===== src/rtl/me_search_ctrl_pkg.sv =====
// Shared types and sizes for the motion-estimation search controller.
// Optional early termination is enabled by defining ME_EARLY_TERM_EN.
package me_pkg;

    localparam int N_POS = 16;
    localparam int SAD_W = 16;
    localparam int MV_W  = 5;
    localparam int ROW_W = $clog2(N_POS);

    localparam logic [SAD_W-1:0] SAD_MAX = '1;

    typedef logic [ROW_W-1:0] row_t;
    typedef logic [SAD_W-1:0] sad_t;
    typedef logic [MV_W-1:0]  mv_t;

    typedef enum logic [2:0] {
        IDLE  = 3'd0,
        FETCH = 3'd1,
        CALC  = 3'd2,
        WAIT  = 3'd3,
        DONE  = 3'd4
    } state_t;

    // Offset index 0..N_POS-1 maps to a signed vector -N_POS/2 .. N_POS/2-1.
    function automatic mv_t idx_to_mv(row_t idx);
        return mv_t'({1'b0, idx}) - mv_t'(N_POS / 2);
    endfunction

endpackage


===== src/rtl/me_search_ctrl_if.sv =====
// Control, fetch and SAD-result signals of the search controller.
// The early-termination threshold/flag exist only with ME_EARLY_TERM_EN.
interface me_search_ctrl_if;
    import me_pkg::*;

    // Handshakes: ref_rd_req stays high until ref_rd_ack is sampled high on a
    // rising edge while req is high; sad_en is a single-cycle request and
    // sad_vld (any later cycle) is the response, seen only while waiting for it.
    logic                    start;
    logic                    busy;
    logic                    done;
    logic                    ref_rd_req;
    row_t                    ref_rd_row;
    logic                    ref_rd_ack;
    logic                    sad_en;
    logic                    sad_vld;
    logic [N_POS*SAD_W-1:0]  sad_row;
    sad_t                    best_sad;
    mv_t                     best_mv_x;
    mv_t                     best_mv_y;
    state_t                  state_dbg;
`ifdef ME_EARLY_TERM_EN
    sad_t                    et_thresh;
    logic                    early_term;
`endif

    modport master (
        input  start, ref_rd_ack, sad_vld, sad_row,
`ifdef ME_EARLY_TERM_EN
        input  et_thresh,
        output early_term,
`endif
        output busy, done, ref_rd_req, ref_rd_row, sad_en,
        output best_sad, best_mv_x, best_mv_y, state_dbg
    );

    modport slave (
        output start, ref_rd_ack, sad_vld, sad_row,
`ifdef ME_EARLY_TERM_EN
        output et_thresh,
        input  early_term,
`endif
        input  busy, done, ref_rd_req, ref_rd_row, sad_en,
        input  best_sad, best_mv_x, best_mv_y, state_dbg
    );

endinterface


===== src/rtl/me_search_ctrl_sad_min16.sv =====
// Combinational argmin over one row of N_POS SADs; lowest column wins ties.
module sad_min16
    import me_pkg::*;
(
    input  logic [N_POS*SAD_W-1:0] sad_row,
    output sad_t                   min_sad,
    output row_t                   min_idx
);

    localparam int LVLS = $clog2(N_POS);

    sad_t val [LVLS+1][N_POS];
    row_t idx [LVLS+1][N_POS];

    always_comb begin
        for (int l = 0; l <= LVLS; l++) begin
            for (int i = 0; i < N_POS; i++) begin
                val[l][i] = '0;
                idx[l][i] = '0;
            end
        end
        for (int i = 0; i < N_POS; i++) begin
            val[0][i] = sad_row[i*SAD_W +: SAD_W];
            idx[0][i] = row_t'(i);
        end
        // The left operand always covers lower columns, so it keeps ties.
        for (int l = 1; l <= LVLS; l++) begin
            for (int i = 0; i < (N_POS >> l); i++) begin
                if (val[l-1][2*i+1] < val[l-1][2*i]) begin
                    val[l][i] = val[l-1][2*i+1];
                    idx[l][i] = idx[l-1][2*i+1];
                end else begin
                    val[l][i] = val[l-1][2*i];
                    idx[l][i] = idx[l-1][2*i];
                end
            end
        end
        min_sad = val[LVLS][0];
        min_idx = idx[LVLS][0];
    end

endmodule


===== src/rtl/me_search_ctrl.sv =====
// Full-window integer-pel search sequencer: fetch row, fire SAD, track minimum.
// Define ME_EARLY_TERM_EN to stop once the best SAD is at or below et_thresh.
module me_search_ctrl
    import me_pkg::*;
(
    input  logic             clk,
    input  logic             rst,
    me_search_ctrl_if.master bus
);

    state_t state;
    row_t   row;
    logic   busy_q, done_q, req_q, sad_en_q;
    sad_t   best_sad_q;
    mv_t    mv_x_q, mv_y_q;

    sad_t   rowmin;
    row_t   mincol;
    logic   better;
    sad_t   upd_best;
    logic   et_hit;

    sad_min16 u_min (
        .sad_row (bus.sad_row),
        .min_sad (rowmin),
        .min_idx (mincol)
    );

    // Strict less-than keeps the earliest raster position on cross-row ties.
    assign better   = rowmin < best_sad_q;
    assign upd_best = better ? rowmin : best_sad_q;

`ifdef ME_EARLY_TERM_EN
    logic early_q;
    assign et_hit         = upd_best <= bus.et_thresh;
    assign bus.early_term = early_q;
`else
    assign et_hit = 1'b0;
`endif

    always_ff @(posedge clk or posedge rst) begin
        if (rst) begin
            state      <= IDLE;
            row        <= '0;
            busy_q     <= 1'b0;
            done_q     <= 1'b0;
            req_q      <= 1'b0;
            sad_en_q   <= 1'b0;
            best_sad_q <= SAD_MAX;
            mv_x_q     <= '0;
            mv_y_q     <= '0;
`ifdef ME_EARLY_TERM_EN
            early_q    <= 1'b0;
`endif
        end else begin
            done_q   <= 1'b0;
            sad_en_q <= 1'b0;
            case (state)
                IDLE: begin
                    if (bus.start) begin
                        state      <= FETCH;
                        row        <= '0;
                        busy_q     <= 1'b1;
                        req_q      <= 1'b1;
                        best_sad_q <= SAD_MAX;
                        mv_x_q     <= '0;
                        mv_y_q     <= '0;
`ifdef ME_EARLY_TERM_EN
                        early_q    <= 1'b0;
`endif
                    end
                end
                FETCH: begin
                    if (bus.ref_rd_ack) begin
                        req_q    <= 1'b0;
                        sad_en_q <= 1'b1;
                        state    <= CALC;
                    end
                end
                CALC: begin
                    state <= WAIT;
                end
                WAIT: begin
                    if (bus.sad_vld) begin
                        if (better) begin
                            best_sad_q <= rowmin;
                            mv_x_q     <= idx_to_mv(mincol);
                            mv_y_q     <= idx_to_mv(row);
                        end
                        if (row == row_t'(N_POS - 1) || et_hit) begin
                            state  <= DONE;
                            done_q <= 1'b1;
`ifdef ME_EARLY_TERM_EN
                            early_q <= et_hit;
`endif
                        end else begin
                            row   <= row + 1'b1;
                            req_q <= 1'b1;
                            state <= FETCH;
                        end
                    end
                end
                DONE: begin
                    state  <= IDLE;
                    busy_q <= 1'b0;
                end
                default: begin
                    state  <= IDLE;
                    busy_q <= 1'b0;
                    req_q  <= 1'b0;
                end
            endcase
        end
    end

    assign bus.busy       = busy_q;
    assign bus.done       = done_q;
    assign bus.ref_rd_req = req_q;
    assign bus.ref_rd_row = row;
    assign bus.sad_en     = sad_en_q;
    assign bus.best_sad   = best_sad_q;
    assign bus.best_mv_x  = mv_x_q;
    assign bus.best_mv_y  = mv_y_q;
    assign bus.state_dbg  = state;

endmodule

===== src/flat_wrapper.sv =====
// flat-port wrapper written by rule: the top's interface ports become plain ports
module me_search_ctrl_flat import me_pkg::*;
  (clk, rst, bus_start, bus_ref_rd_ack, bus_sad_vld, bus_sad_row, bus_busy, bus_done, bus_ref_rd_req, bus_ref_rd_row, bus_sad_en, bus_best_sad, bus_best_mv_x, bus_best_mv_y, bus_state_dbg);
  me_search_ctrl_if bus_i ();
  input  logic clk;
  input  logic rst;
  input wire logic [$bits(bus_i.start)-1:0] bus_start;
  input wire logic [$bits(bus_i.ref_rd_ack)-1:0] bus_ref_rd_ack;
  input wire logic [$bits(bus_i.sad_vld)-1:0] bus_sad_vld;
  input wire logic [$bits(bus_i.sad_row)-1:0] bus_sad_row;
  output wire logic [$bits(bus_i.busy)-1:0] bus_busy;
  output wire logic [$bits(bus_i.done)-1:0] bus_done;
  output wire logic [$bits(bus_i.ref_rd_req)-1:0] bus_ref_rd_req;
  output wire logic [$bits(bus_i.ref_rd_row)-1:0] bus_ref_rd_row;
  output wire logic [$bits(bus_i.sad_en)-1:0] bus_sad_en;
  output wire logic [$bits(bus_i.best_sad)-1:0] bus_best_sad;
  output wire logic [$bits(bus_i.best_mv_x)-1:0] bus_best_mv_x;
  output wire logic [$bits(bus_i.best_mv_y)-1:0] bus_best_mv_y;
  output wire logic [$bits(bus_i.state_dbg)-1:0] bus_state_dbg;
  assign bus_i.start = bus_start;
  assign bus_i.ref_rd_ack = bus_ref_rd_ack;
  assign bus_i.sad_vld = bus_sad_vld;
  assign bus_i.sad_row = bus_sad_row;
  assign bus_busy = bus_i.busy;
  assign bus_done = bus_i.done;
  assign bus_ref_rd_req = bus_i.ref_rd_req;
  assign bus_ref_rd_row = bus_i.ref_rd_row;
  assign bus_sad_en = bus_i.sad_en;
  assign bus_best_sad = bus_i.best_sad;
  assign bus_best_mv_x = bus_i.best_mv_x;
  assign bus_best_mv_y = bus_i.best_mv_y;
  assign bus_state_dbg = bus_i.state_dbg;
  me_search_ctrl u_core (.clk(clk), .rst(rst), .bus(bus_i));
endmodule

===== config.mk =====
export PLATFORM = ihp-sg13g2
export DESIGN_NAME = me_search_ctrl_flat
export DESIGN_NICKNAME = d
export VERILOG_FILES = /design/src/rtl/me_search_ctrl_pkg.sv /design/src/rtl/me_search_ctrl_if.sv /design/src/rtl/me_search_ctrl_sad_min16.sv /design/src/rtl/me_search_ctrl.sv /design/src/flat_wrapper.sv
export SDC_FILE = /design/constraint.sdc
export NUM_CORES = 1
export LEC_CHECK = 0
export BUFFER_PORTS_ARGS = -buffer_cell sg13g2_buf_2
export CELL_PAD_IN_SITES_DETAIL_PLACEMENT = 1
export CELL_PAD_IN_SITES_GLOBAL_PLACEMENT = 1
export CORE_AREA = 18 18 270 273
export CTS_BUF_LIST = sg13g2_buf_4 sg13g2_buf_8
export CTS_CLUSTER_SIZE = 5
export DETAILED_ROUTE_END_ITERATION = 12
export DIE_AREA = 0 0 288 291
export GPL_ROUTABILITY_DRIVEN = 0
export GPL_TIMING_DRIVEN = 0
export PLACE_DENSITY = 0.73
export SLEW_MARGIN = 20
export SYNTH_ARGS = -nofsm -noshare
export SYNTH_HDL_FRONTEND = slang
export SYNTH_SLANG_ARGS = --single-unit

===== constraint.sdc =====
create_clock -name clk -period 8.6 [get_ports clk]
set_input_delay 0 -clock clk [delete_from_list [all_inputs] [get_ports clk]]
set_output_delay 0 -clock clk [all_outputs]
set_load 0.02 [all_outputs]

==> results of run 1 <==
per-layer routing:
layer / global-route usage, % / part of all wire [%] / up-vias
Metal3: 18.4 / 43 / 371
Metal4: 0.479 / 3.2 / 0
Metal1: - / - / 8574
Metal5: 0 / 0 / -
Metal2: 30.2 / 54 / 7943
through the flow:
step | instance area (µm²) | std cells | power [mW] | hold WS [ns]
2_1_floorplan | 25100 | 2255 | 1.86 | 0.156
3_3_place_gp | 27300 | 2499 | 2.34 | 0.247
3_5_place_dp | 27900 | 2586 | 2.44 | 0.247
4_1_cts | 28200 | 2600 | 2.58 | 0.0789
5_1_grt | 28200 | 2600 | 2.79 | 0.0938
6_report | 28200 | 2600 | 2.60 | 0.0872
kinds of logic (layout without fill, tap and decap cells):
logic type	after synthesis	in the layout	share of synthesized area, %
compound gates	584	584	25.3
buf+inv	443	788	17.2
mux	132	132	9.57
xor+xnor	65	65	3.76
flops	35	35	6.84
simple gates	996	996	37.3
worst max-delay path by stage:
stage	start	to	slack, ns	depth (start not counted)
6_report	bus_sad_row[31]	u_core.bus.best_sad[1]$_DFFE_PP1P_	1.71	50
5_1_grt	bus_sad_row[64]	u_core.bus.best_sad[10]$_DFFE_PP1P_	1.24	46
4_1_cts	bus_sad_row[31]	u_core.bus.best_sad[1]$_DFFE_PP1P_	1.78	49
3_5_place_dp	bus_sad_row[31]	u_core.bus.best_sad[0]$_DFFE_PP1P_	1.62	49
3_3_place_gp	bus_sad_row[160]	u_core.bus.best_sad[6]$_DFFE_PP1P_	3.01	38
2_1_floorplan	bus_sad_row[198]	u_core.bus.best_mv_x[2]$_DFFE_PP0P_	3.81	40
state kept, by name (all words and copies together) (netlist names):
name	cells
u_core.bus.best_mv_x	4
u_core.bus.best_mv_y	4
u_core.bus.best_sad	16
u_core.bus.busy	1
u_core.bus.done	1
u_core.bus.ref_rd_req	1
u_core.bus.ref_rd_row	4
u_core.bus.sad_en	1
u_core.bus.state_dbg	3
cell usage after synthesis (all sizes together):
| cell type | number |
|---|---|
| or4 | 27 |
| nand3 | 92 |
| dfrbpq | 35 |
| nand4 | 58 |
| nand2 | 189 |
| nor3 | 42 |
| and2 | 70 |
| or2 | 41 |
| nand2b | 101 |
| a21o | 92 |
| or3 | 14 |
| nor4 | 56 |
| o21ai | 178 |
| and4 | 14 |
| inv | 164 |
| xor2 | 23 |
| nand3b | 19 |
| xnor2 | 42 |
| a21oi | 157 |
| nor2b | 94 |
| a22oi | 62 |
| mux2 | 132 |
| and3 | 35 |
| nor2 | 144 |
| a221oi | 95 |
| buf | 279 |
final cells by class:
type / count / area [µm²]
flip-flops and latches: 35 / 1710
clock inverters: 5 / 27.2
repair buffers: 331 / 2840
clock buffers: 9 / 212
plain buffers: 279 / 3420
fillers: 5068 / 35500
inverters: 164 / 900
multi-input cells: 1777 / 19000
report_power, final:
part | switching (mW) | internal [mW]
registers | 0.0182 | 0.301
logic | 1.19 | 0.954
clock network | 0.0515 | 0.0785
total | 1.26 | 1.33
worst max-delay path: cells and delay by family:
| family | cells | cell delay [ns] |
|---|---|---|
| XOR/XNOR | 1 | 0.13 |
| AO/OA/AOI/OAI | 13 | 1.78 |
| AND/OR/NAND/NOR | 10 | 1.41 |
| buffers and inverters | 24 | 3.07 |
| multiplexers | 2 | 0.51 |
==> run metrics, run 1 <==
dpl ws=1.62 ns; R2R Path End=u_core.bus.best_sad[15]$_DFFE_PP1P_; setup violators final=0; Critical Path Slowest Stage Cell=a221oi_1; fin crit share=80.1%; setup TNS=0 ns; post-synthesis sequential area ratio=6.84%; flop2flop setup slack=6.06 ns; hpwl dp=68800 µm; status=completed; via count=16900; Total Nets Final=2858; num tapcells=0; Max Fclk=145 MHz; Final ANT Viol Nets=0; Clock Skew=0.00733 ns; leading cell type in the layout, fill and taps excluded=buf_2; root buf cell=buf_8; Util after Layout=44.2%; DRC=0; worst path required time=8.64 ns; die area=0.0838 mm²; critical path capture point type=register; slew margin rel.=84.7%; maximum capacitance violations=0; post-route setup slack=1.71 ns; largest area contributor in the netlist=mux2_1; Area Overhead vs Synth=12.3%; Synth Register Bits=35; Tot GR Track Use=11.9%; worst vdd ir=0.00368 V; PwrDens=92.3 mW/mm²; Metal3 WL=34100 µm; clock tree sinks=35; first-pass detailed-route iteration total=5; hold crit path type=in -> reg; initial core utilization=39.4%; final hold violations=0; cell leakage power=2090 nW; FP Rows=67; top cells by area, synth=mux2_1 9.4%, dfrbpq_1 6.8%, o21ai_1 6.4%; WL Metal2=42200 µm; Synth Warn #=1; final WL=78800 µm; Hold Startpoint=bus_sad_vld; Metal4 wire length=2510 µm; # port buffers=244; wire length per cell=30.3 µm; pins over their fanout limit=0; CP Data Arrival Time=6.93 ns; Max clock buf depth=2; most frequent cells in the layout=325 x buf_2, 180 x nand2_1, 178 x o21ai_1, 175 x buf_1, 167 x inv_1; Resize count post-CTS=0; post-synth net total=2516; CTS Buf Count=9; Final min period=6.89 ns; vias in the first global route=17500; Worst Max-Slew Pin Slew=0.385 ns; share of cells above drive strength 1=19.2%; R2R cell count=18; IO Pins=298; critical path's largest stage delay=0.29 ns; cell mode on critical path=buf_1; Mapped Cells=2255; first-pass GRT wire length=121000 µm; WS Path Type=in -> reg; Mapped Avg Cell Area=11.1 µm²; hold buffers post-CTS=0; nature of the critical path startpoint=input pin; ant diodes=0; Clk Latency, worst-skew pair=0.18 ns; First DRT Iteration DRCs=1033; Clock Pin Slew Worst Setup and Hold Paths=0.03 ns; worst-path maximum fanout=8; initial antenna violation count=0; CTS tree=done; Die W=288 µm; Yosys top cell area share=9.41%; total grt overflow=0; Max Slew Vio Count=0; RSZ-0062 raised after global routing=false; core area=0.0637 mm²; WHS Path Cells=3; htree depth=3; Endpoint, Worst Hold=u_core.bus.ref_rd_row[0]$_DFFE_PP0P_; Cell Area, Synth=0.0251 mm²; worst r2r src=u_core.bus.best_sad[1]$_DFFE_PP1P_; post-synthesis cell type count=40; largest net degree at the start of global routing=9; DR vias/cell=6.50; Setup Fix Bufs, Post-CTS=0; die height=291 µm
(Power assumes the default switching activity.)
==> run 2: changes to the inputs <==
--- a/config.mk
+++ b/config.mk
@@ -15,7 +15,7 @@
 export DIE_AREA = 0 0 288 291
 export GPL_ROUTABILITY_DRIVEN = 0
 export GPL_TIMING_DRIVEN = 0
-export PLACE_DENSITY = 0.73
+export PLACE_DENSITY = 0.76
 export SLEW_MARGIN = 20
 export SYNTH_ARGS = -nofsm -noshare
 export SYNTH_HDL_FRONTEND = slang
==> constraint.sdc (replaced) <==
create_clock -name clk -period 6.1 [get_ports clk]
set_input_delay 0 -clock clk [delete_from_list [all_inputs] [get_ports clk]]
set_output_delay 0 -clock clk [all_outputs]
set_load 0.02 [all_outputs]
==> run 2 against run 1 <==
- clock skew is essentially flat
- first-iteration DRC count grew 23%
- hold slack got worse by 0.013 ns
- critical path depth decreased by 1
- utilization grew 1.5 points
- non-clock buffer count up 64
- flip-flop and latch count unchanged
- global-route usage grew 0.10 points
- via count is 3.3% higher
- clock power up 39%
- setup slack got worse by 1.4 ns
==> run metrics, run 2 (same netlist as run 1, synthesis figures left out) <==
status=completed; register area=0.00171 mm²; R2R Path End=u_core.bus.best_sad[3]$_DFFE_PP1P_; Clk Latency, worst-skew pair=0.17 ns; critical path's largest stage delay=0.21 ns; max reg flops=16; Critical Path Slowest Stage Cell=or4_1; leading cell type in the layout, fill and taps excluded=buf_2; WHS Path Cells=3; wire length per cell=30.4 µm; total power=3.82 mW; clock tree sinks=35; flop2flop setup slack=3.77 ns; WS Path Type=in -> reg; vias in the first global route=17600; CTS Buf Count=9; Final ANT Viol Nets=0; Clock Pin Slew Worst Setup and Hold Paths=0.03 ns; Tot GR Track Use=12.0%; core area=0.0637 mm²; FP Rows=67; maximum capacitance violations=0; Max Slew Vio Count=0; Max clock buf depth=2; first-pass GRT wire length=122000 µm; kind of cell adding the most delay to the critical path=buffers and inverters; WL Metal2=44200 µm; cell leakage power=2040 nW; Util after Layout=45.7%; die area=0.0838 mm²; Hold Startpoint=bus_sad_vld; htree depth=3; Total Nets Final=2922; R2R cell count=18; Area Overhead vs Synth=16.2%; slew margin rel.=85.8%; # port buffers=244; DR vias/cell=6.55; hpwl dp=69500 µm; most frequent cells in the layout=361 x buf_2, 178 x o21ai_1, 175 x nand2_1, 171 x buf_1, 166 x inv_1; worst vdd ir=0.00466 V; WP buf/inv=22; critical path capture point type=register; Metal3 WL=33800 µm; IO Pins=298; fin crit share=95.6%; First DRT Iteration DRCs=1270; root buf cell=buf_8; DRC=0; CTS tree=done; Filler Cell Count=5015; Final min period=5.83 ns; cell mode on critical path=buf_4; worst path required time=6.15 ns; nature of the critical path startpoint=input pin; num tapcells=0; total grt overflow=0; worst r2r src=u_core.bus.best_sad[1]$_DFFE_PP1P_; final WL=81100 µm; ant diodes=0; CP Data Arrival Time=5.88 ns; worst-path maximum fanout=8; Endpoint, Worst Hold=u_core.bus.ref_rd_row[0]$_DFFE_PP0P_; share of cells above drive strength 1=22.5%; via count=17500; final hold violations=0; setup violators final=0; PwrDens=131 mW/mm²; hold buffers post-CTS=0; Die W=288 µm; largest net degree at the start of global routing=9; Worst Max-Slew Pin Slew=0.355 ns; die height=291 µm; initial core utilization=39.4%; Clock Skew=0.00743 ns; area of the multi-input gates=0.0192 mm²; hold crit path type=in -> reg; first-pass detailed-route iteration total=5; Metal4 wire length=3020 µm; initial antenna violation count=0; pins over their fanout limit=0; Max Fclk=171 MHz
[run 2: cell types whose count changed in the layout (fill, tap and decap cells not counted), sizes merged]
cell  change
buf      +64
[run 2: worst max-delay path by stage]
stage                     startpoint                             endpoint  depth (start not counted)  slack [ns]
floorplan           bus_sad_row[198]  u_core.bus.best_mv_x[2]$_DFFE_PP0P_                         40        1.31
global placement    bus_sad_row[160]   u_core.bus.best_sad[6]$_DFFE_PP1P_                         38        0.56
detailed placement   bus_sad_row[31]   u_core.bus.best_sad[9]$_DFFE_PP1P_                         52       -1.22
CTS                 bus_sad_row[197]   u_core.bus.best_sad[9]$_DFFE_PP1P_                         49        0.01
global route         bus_sad_row[78]   u_core.bus.best_sad[6]$_DFFE_PP1P_                         48       -0.02
finish                bus_sad_row[0]   u_core.bus.best_sad[9]$_DFFE_PP1P_                         49        0.27
[run 2: final cells by class]
class	count	share of cell area [%]
plain buffers	278	11.8
clock buffers	9	0.729
clock inverters	5	0.0934
inverters	164	3.10
multi-input cells	1777	65.9
flip-flops and latches	35	5.88
repair buffers	396	12.5
[run 2: worst min-delay path, stage by stage]
cell	delay (ns)
buf_1	0.10
nand3_1	0.06
nand2b_1	0.05
[run 2: where the power goes]
group          switching [mW]  total, mW  internal [mW]
Clock                  0.0718      0.184          0.111
Sequential             0.0260      0.450          0.424
Combinational            1.73       3.18           1.45
[run 2: what timing repair did]
item,in CTS,in global routing
setup endpoints to repair,24,24
pin swaps,19,74
gates resized for setup,43,87
setup buffers,20,45
[run 2: metrics by stage]
step	area (µm²)	setup TNS (ns)	worst slack [ns]	cells	hold WS [ns]
6_report	29100	0	0.267	2664	0.0739
3_3_place_gp	27300	0	0.556	2499	0.246
2_1_floorplan	25100	0	1.31	2255	0.156
5_1_grt	29100	-0.0489	-0.0179	2664	0.0907
4_1_cts	28400	0	0.00958	2620	0.0697
3_5_place_dp	27900	-26.22	-1.22	2586	0.248
[run 2: layer usage]
| layer | global-route usage, % | vias to the layer above | share of wire (%) |
|---|---|---|---|
| Metal3 | 18.1 | 514 | 42 |
| Metal2 | 31.3 | 8231 | 55 |
| Metal5 | 0 | - | 0.011 |
| Metal1 | - | 8705 | - |
| Metal4 | 0.180 | 2 | 3.7 |
==> run 3: changes to the inputs <==
--- a/config.mk
+++ b/config.mk
@@ -15,7 +15,7 @@
 export DIE_AREA = 0 0 288 291
 export GPL_ROUTABILITY_DRIVEN = 0
 export GPL_TIMING_DRIVEN = 0
-export PLACE_DENSITY = 0.76
+export PLACE_DENSITY = 0.73
 export SLEW_MARGIN = 20
 export SYNTH_ARGS = -nofsm -noshare
 export SYNTH_HDL_FRONTEND = slang
==> constraint.sdc (replaced) <==
create_clock -name clk -period 6.29 [get_ports clk]
set_input_delay 0 -clock clk [delete_from_list [all_inputs] [get_ports clk]]
set_output_delay 0 -clock clk [all_outputs]
set_load 0.02 [all_outputs]
==> run 3 against run 2 <==
- wire length down 1.6%
- clock-buffer cell count unchanged
- setup slack better by 0.075 ns
- cell area down 1.2%
- largest cell class unchanged
- register-to-register slack better by 0.18 ns
- sequential power down 3%
- non-clock buffer count down 14
- sequential share of layout area up 0.073 points
- clock power down 3%
- critical path depth down 1
- via count down 1.8%
- cell count down 0.53%
==> run metrics, run 3 (same netlist as run 1, synthesis figures left out) <==
Power Internal=1.88 mW; Filler Cell Count=5050; hold buffers post-CTS=0; maximum capacitance violations=0; nature of the critical path startpoint=input pin; total grt overflow=0; WS Path Type=in -> reg; IO Pins=298; Clock Skew=0.00715 ns; final WL=79700 µm; Clk Latency, worst-skew pair=0.18 ns; share of cells above drive strength 1=21.4%; Final ANT Viol Nets=0; initial core utilization=39.4%; via count=17100; vias in the first global route=17500; FP Rows=67; clock tree sinks=35; Max clock buf depth=2; first-pass detailed-route iteration total=5; worst-path maximum fanout=8; DRC=0; Layout Cell Area excl Fill=0.0288 mm²; worst path required time=6.34 ns; critical path capture point type=register; hold crit path type=in -> reg; core area=0.0637 mm²; status=completed; Final min period=5.95 ns; Die W=288 µm; Clock Pin Slew Worst Setup and Hold Paths=0.03 ns; sequential share of power=12.0%; die height=291 µm; most frequent cells in the layout=363 x buf_2, 178 x nand2_1, 178 x o21ai_1, 175 x buf_1, 167 x inv_1; CP Data Arrival Time=6.00 ns; cell leakage power=2060 nW; critical path's largest stage delay=0.26 ns; WHS=0.0843 ns; First DRT Iteration DRCs=1046; total power=3.64 mW; pins over their fanout limit=0; DR vias/cell=6.46; Worst Max-Slew Pin Slew=0.343 ns; Util after Layout=45.2%; WP buf/inv=22; Logic pwr share=83.1%; Total Nets Final=2908; kind of cell adding the most delay to the critical path=buffers and inverters; # port buffers=244; Max Slew Vio Count=0; worst vdd ir=0.00576 V; hpwl dp=68800 µm; CTS tree=done; slew margin rel.=86.3%; Critical Path Slowest Stage Cell=or4_1; PwrDens=126 mW/mm²; Metal2 Usage GRT=30.3%; global-route Metal4 utilization=0.463%; leading cell type in the layout, fill and taps excluded=buf_2; Post-Place Cell Area=0.0279 mm²; sw frac=48.1%; htree depth=3; cell mode on critical path=buf_4; Area Overhead vs Synth=14.8%; fin crit share=94.6%; Tot GR Track Use=11.9%; final hold violations=0; gr busiest metal=Metal2; die area=0.0838 mm²; CTS Buf Count=9; Switch Pwr=1.75 mW; initial antenna violation count=0; num tapcells=0; setup violators final=0; max reg flops=16; largest net degree at the start of global routing=9; clock share of power=4.9%; Global Route Metal3 Usage=18.4%; Max Fclk=168 MHz; wire length per cell=30.1 µm; first-pass GRT wire length=121000 µm; root buf cell=buf_8; ant diodes=0
[run 3: changes by cell type in the layout (fill, tap and decap cells not counted), sizes merged]
| cell | change |
|---|---|
| buf | -14 |
[run 3: tightest hold or removal path, cell delays in order]
cell and delay [ns]:
buf_1 0.10, nand3_1 0.06, nand2b_1 0.06
[run 3: what timing repair did]
item / CTS / global route
setup buffers: 12 / 39
pin swaps: 10 / 47
resized for setup: 17 / 55
setup endpoints to repair: 24 / 24
[run 3: area by class of cell]
| cell class | count | area, µm² | area share (%) |
|---|---|---|---|
| Multi-Input combinational cell | 1777 | 19100 | 66.5 |
| Buffer | 278 | 3420 | 11.9 |
| Timing Repair Buffer | 382 | 3370 | 11.7 |
| Sequential cell | 35 | 1710 | 5.96 |
| Inverter | 164 | 900 | 3.13 |
| Clock buffer | 9 | 212 | 0.738 |
| Clock inverter | 5 | 27.2 | 0.0946 |
[run 3: stage by stage]
step | cells | TNS (ns) | setup WS [ns]
2_1_floorplan | 2255 | 0 | 1.50
3_3_place_gp | 2499 | 0 | 0.699
3_5_place_dp | 2586 | -13.61 | -0.689
4_1_cts | 2612 | 0 | 0.00156
5_1_grt | 2650 | -0.158 | -0.0361
6_report | 2650 | 0 | 0.342
[run 3: power by group through the flow]
stage	Clock, mW	Combinational, mW	Sequential (mW)
after floorplan	0	2.09	0.454
after global placement	0	2.76	0.438
after detailed placement	0	2.90	0.439
after CTS	0.180	2.94	0.437
after global routing	0.190	3.27	0.442
final	0.178	3.02	0.436
[run 3: metal layers]
metal	wire (µm)	vias up
Metal1	-	8663
Metal2	43000	8066
Metal3	34300	399
Metal4	2350	2
Metal5	0	-
[run 3: final timing paths]
path | end | from | slack [ns] | depth (start not counted)
max | u_core.bus.best_sad[14]$_DFFE_PP1P_ | bus_sad_row[31] | 0.34 | 48
max in group asynchronous | u_core.bus.best_sad[10]$_DFFE_PP1P_ | rst | 5.65 | 4
min reg2reg | u_core.bus.busy$_DFFE_PP0P_ | u_core.bus.busy$_DFFE_PP0P_ | 0.31 | 2
min | u_core.bus.ref_rd_row[0]$_DFFE_PP0P_ | bus_sad_vld | 0.08 | 3
min in group asynchronous | u_core.bus.state_dbg[1]$_DFFE_PP0P_ | rst | 0.25 | 3
max reg2reg | u_core.bus.best_sad[5]$_DFFE_PP1P_ | u_core.bus.best_sad[1]$_DFFE_PP1P_ | 3.95 | 17
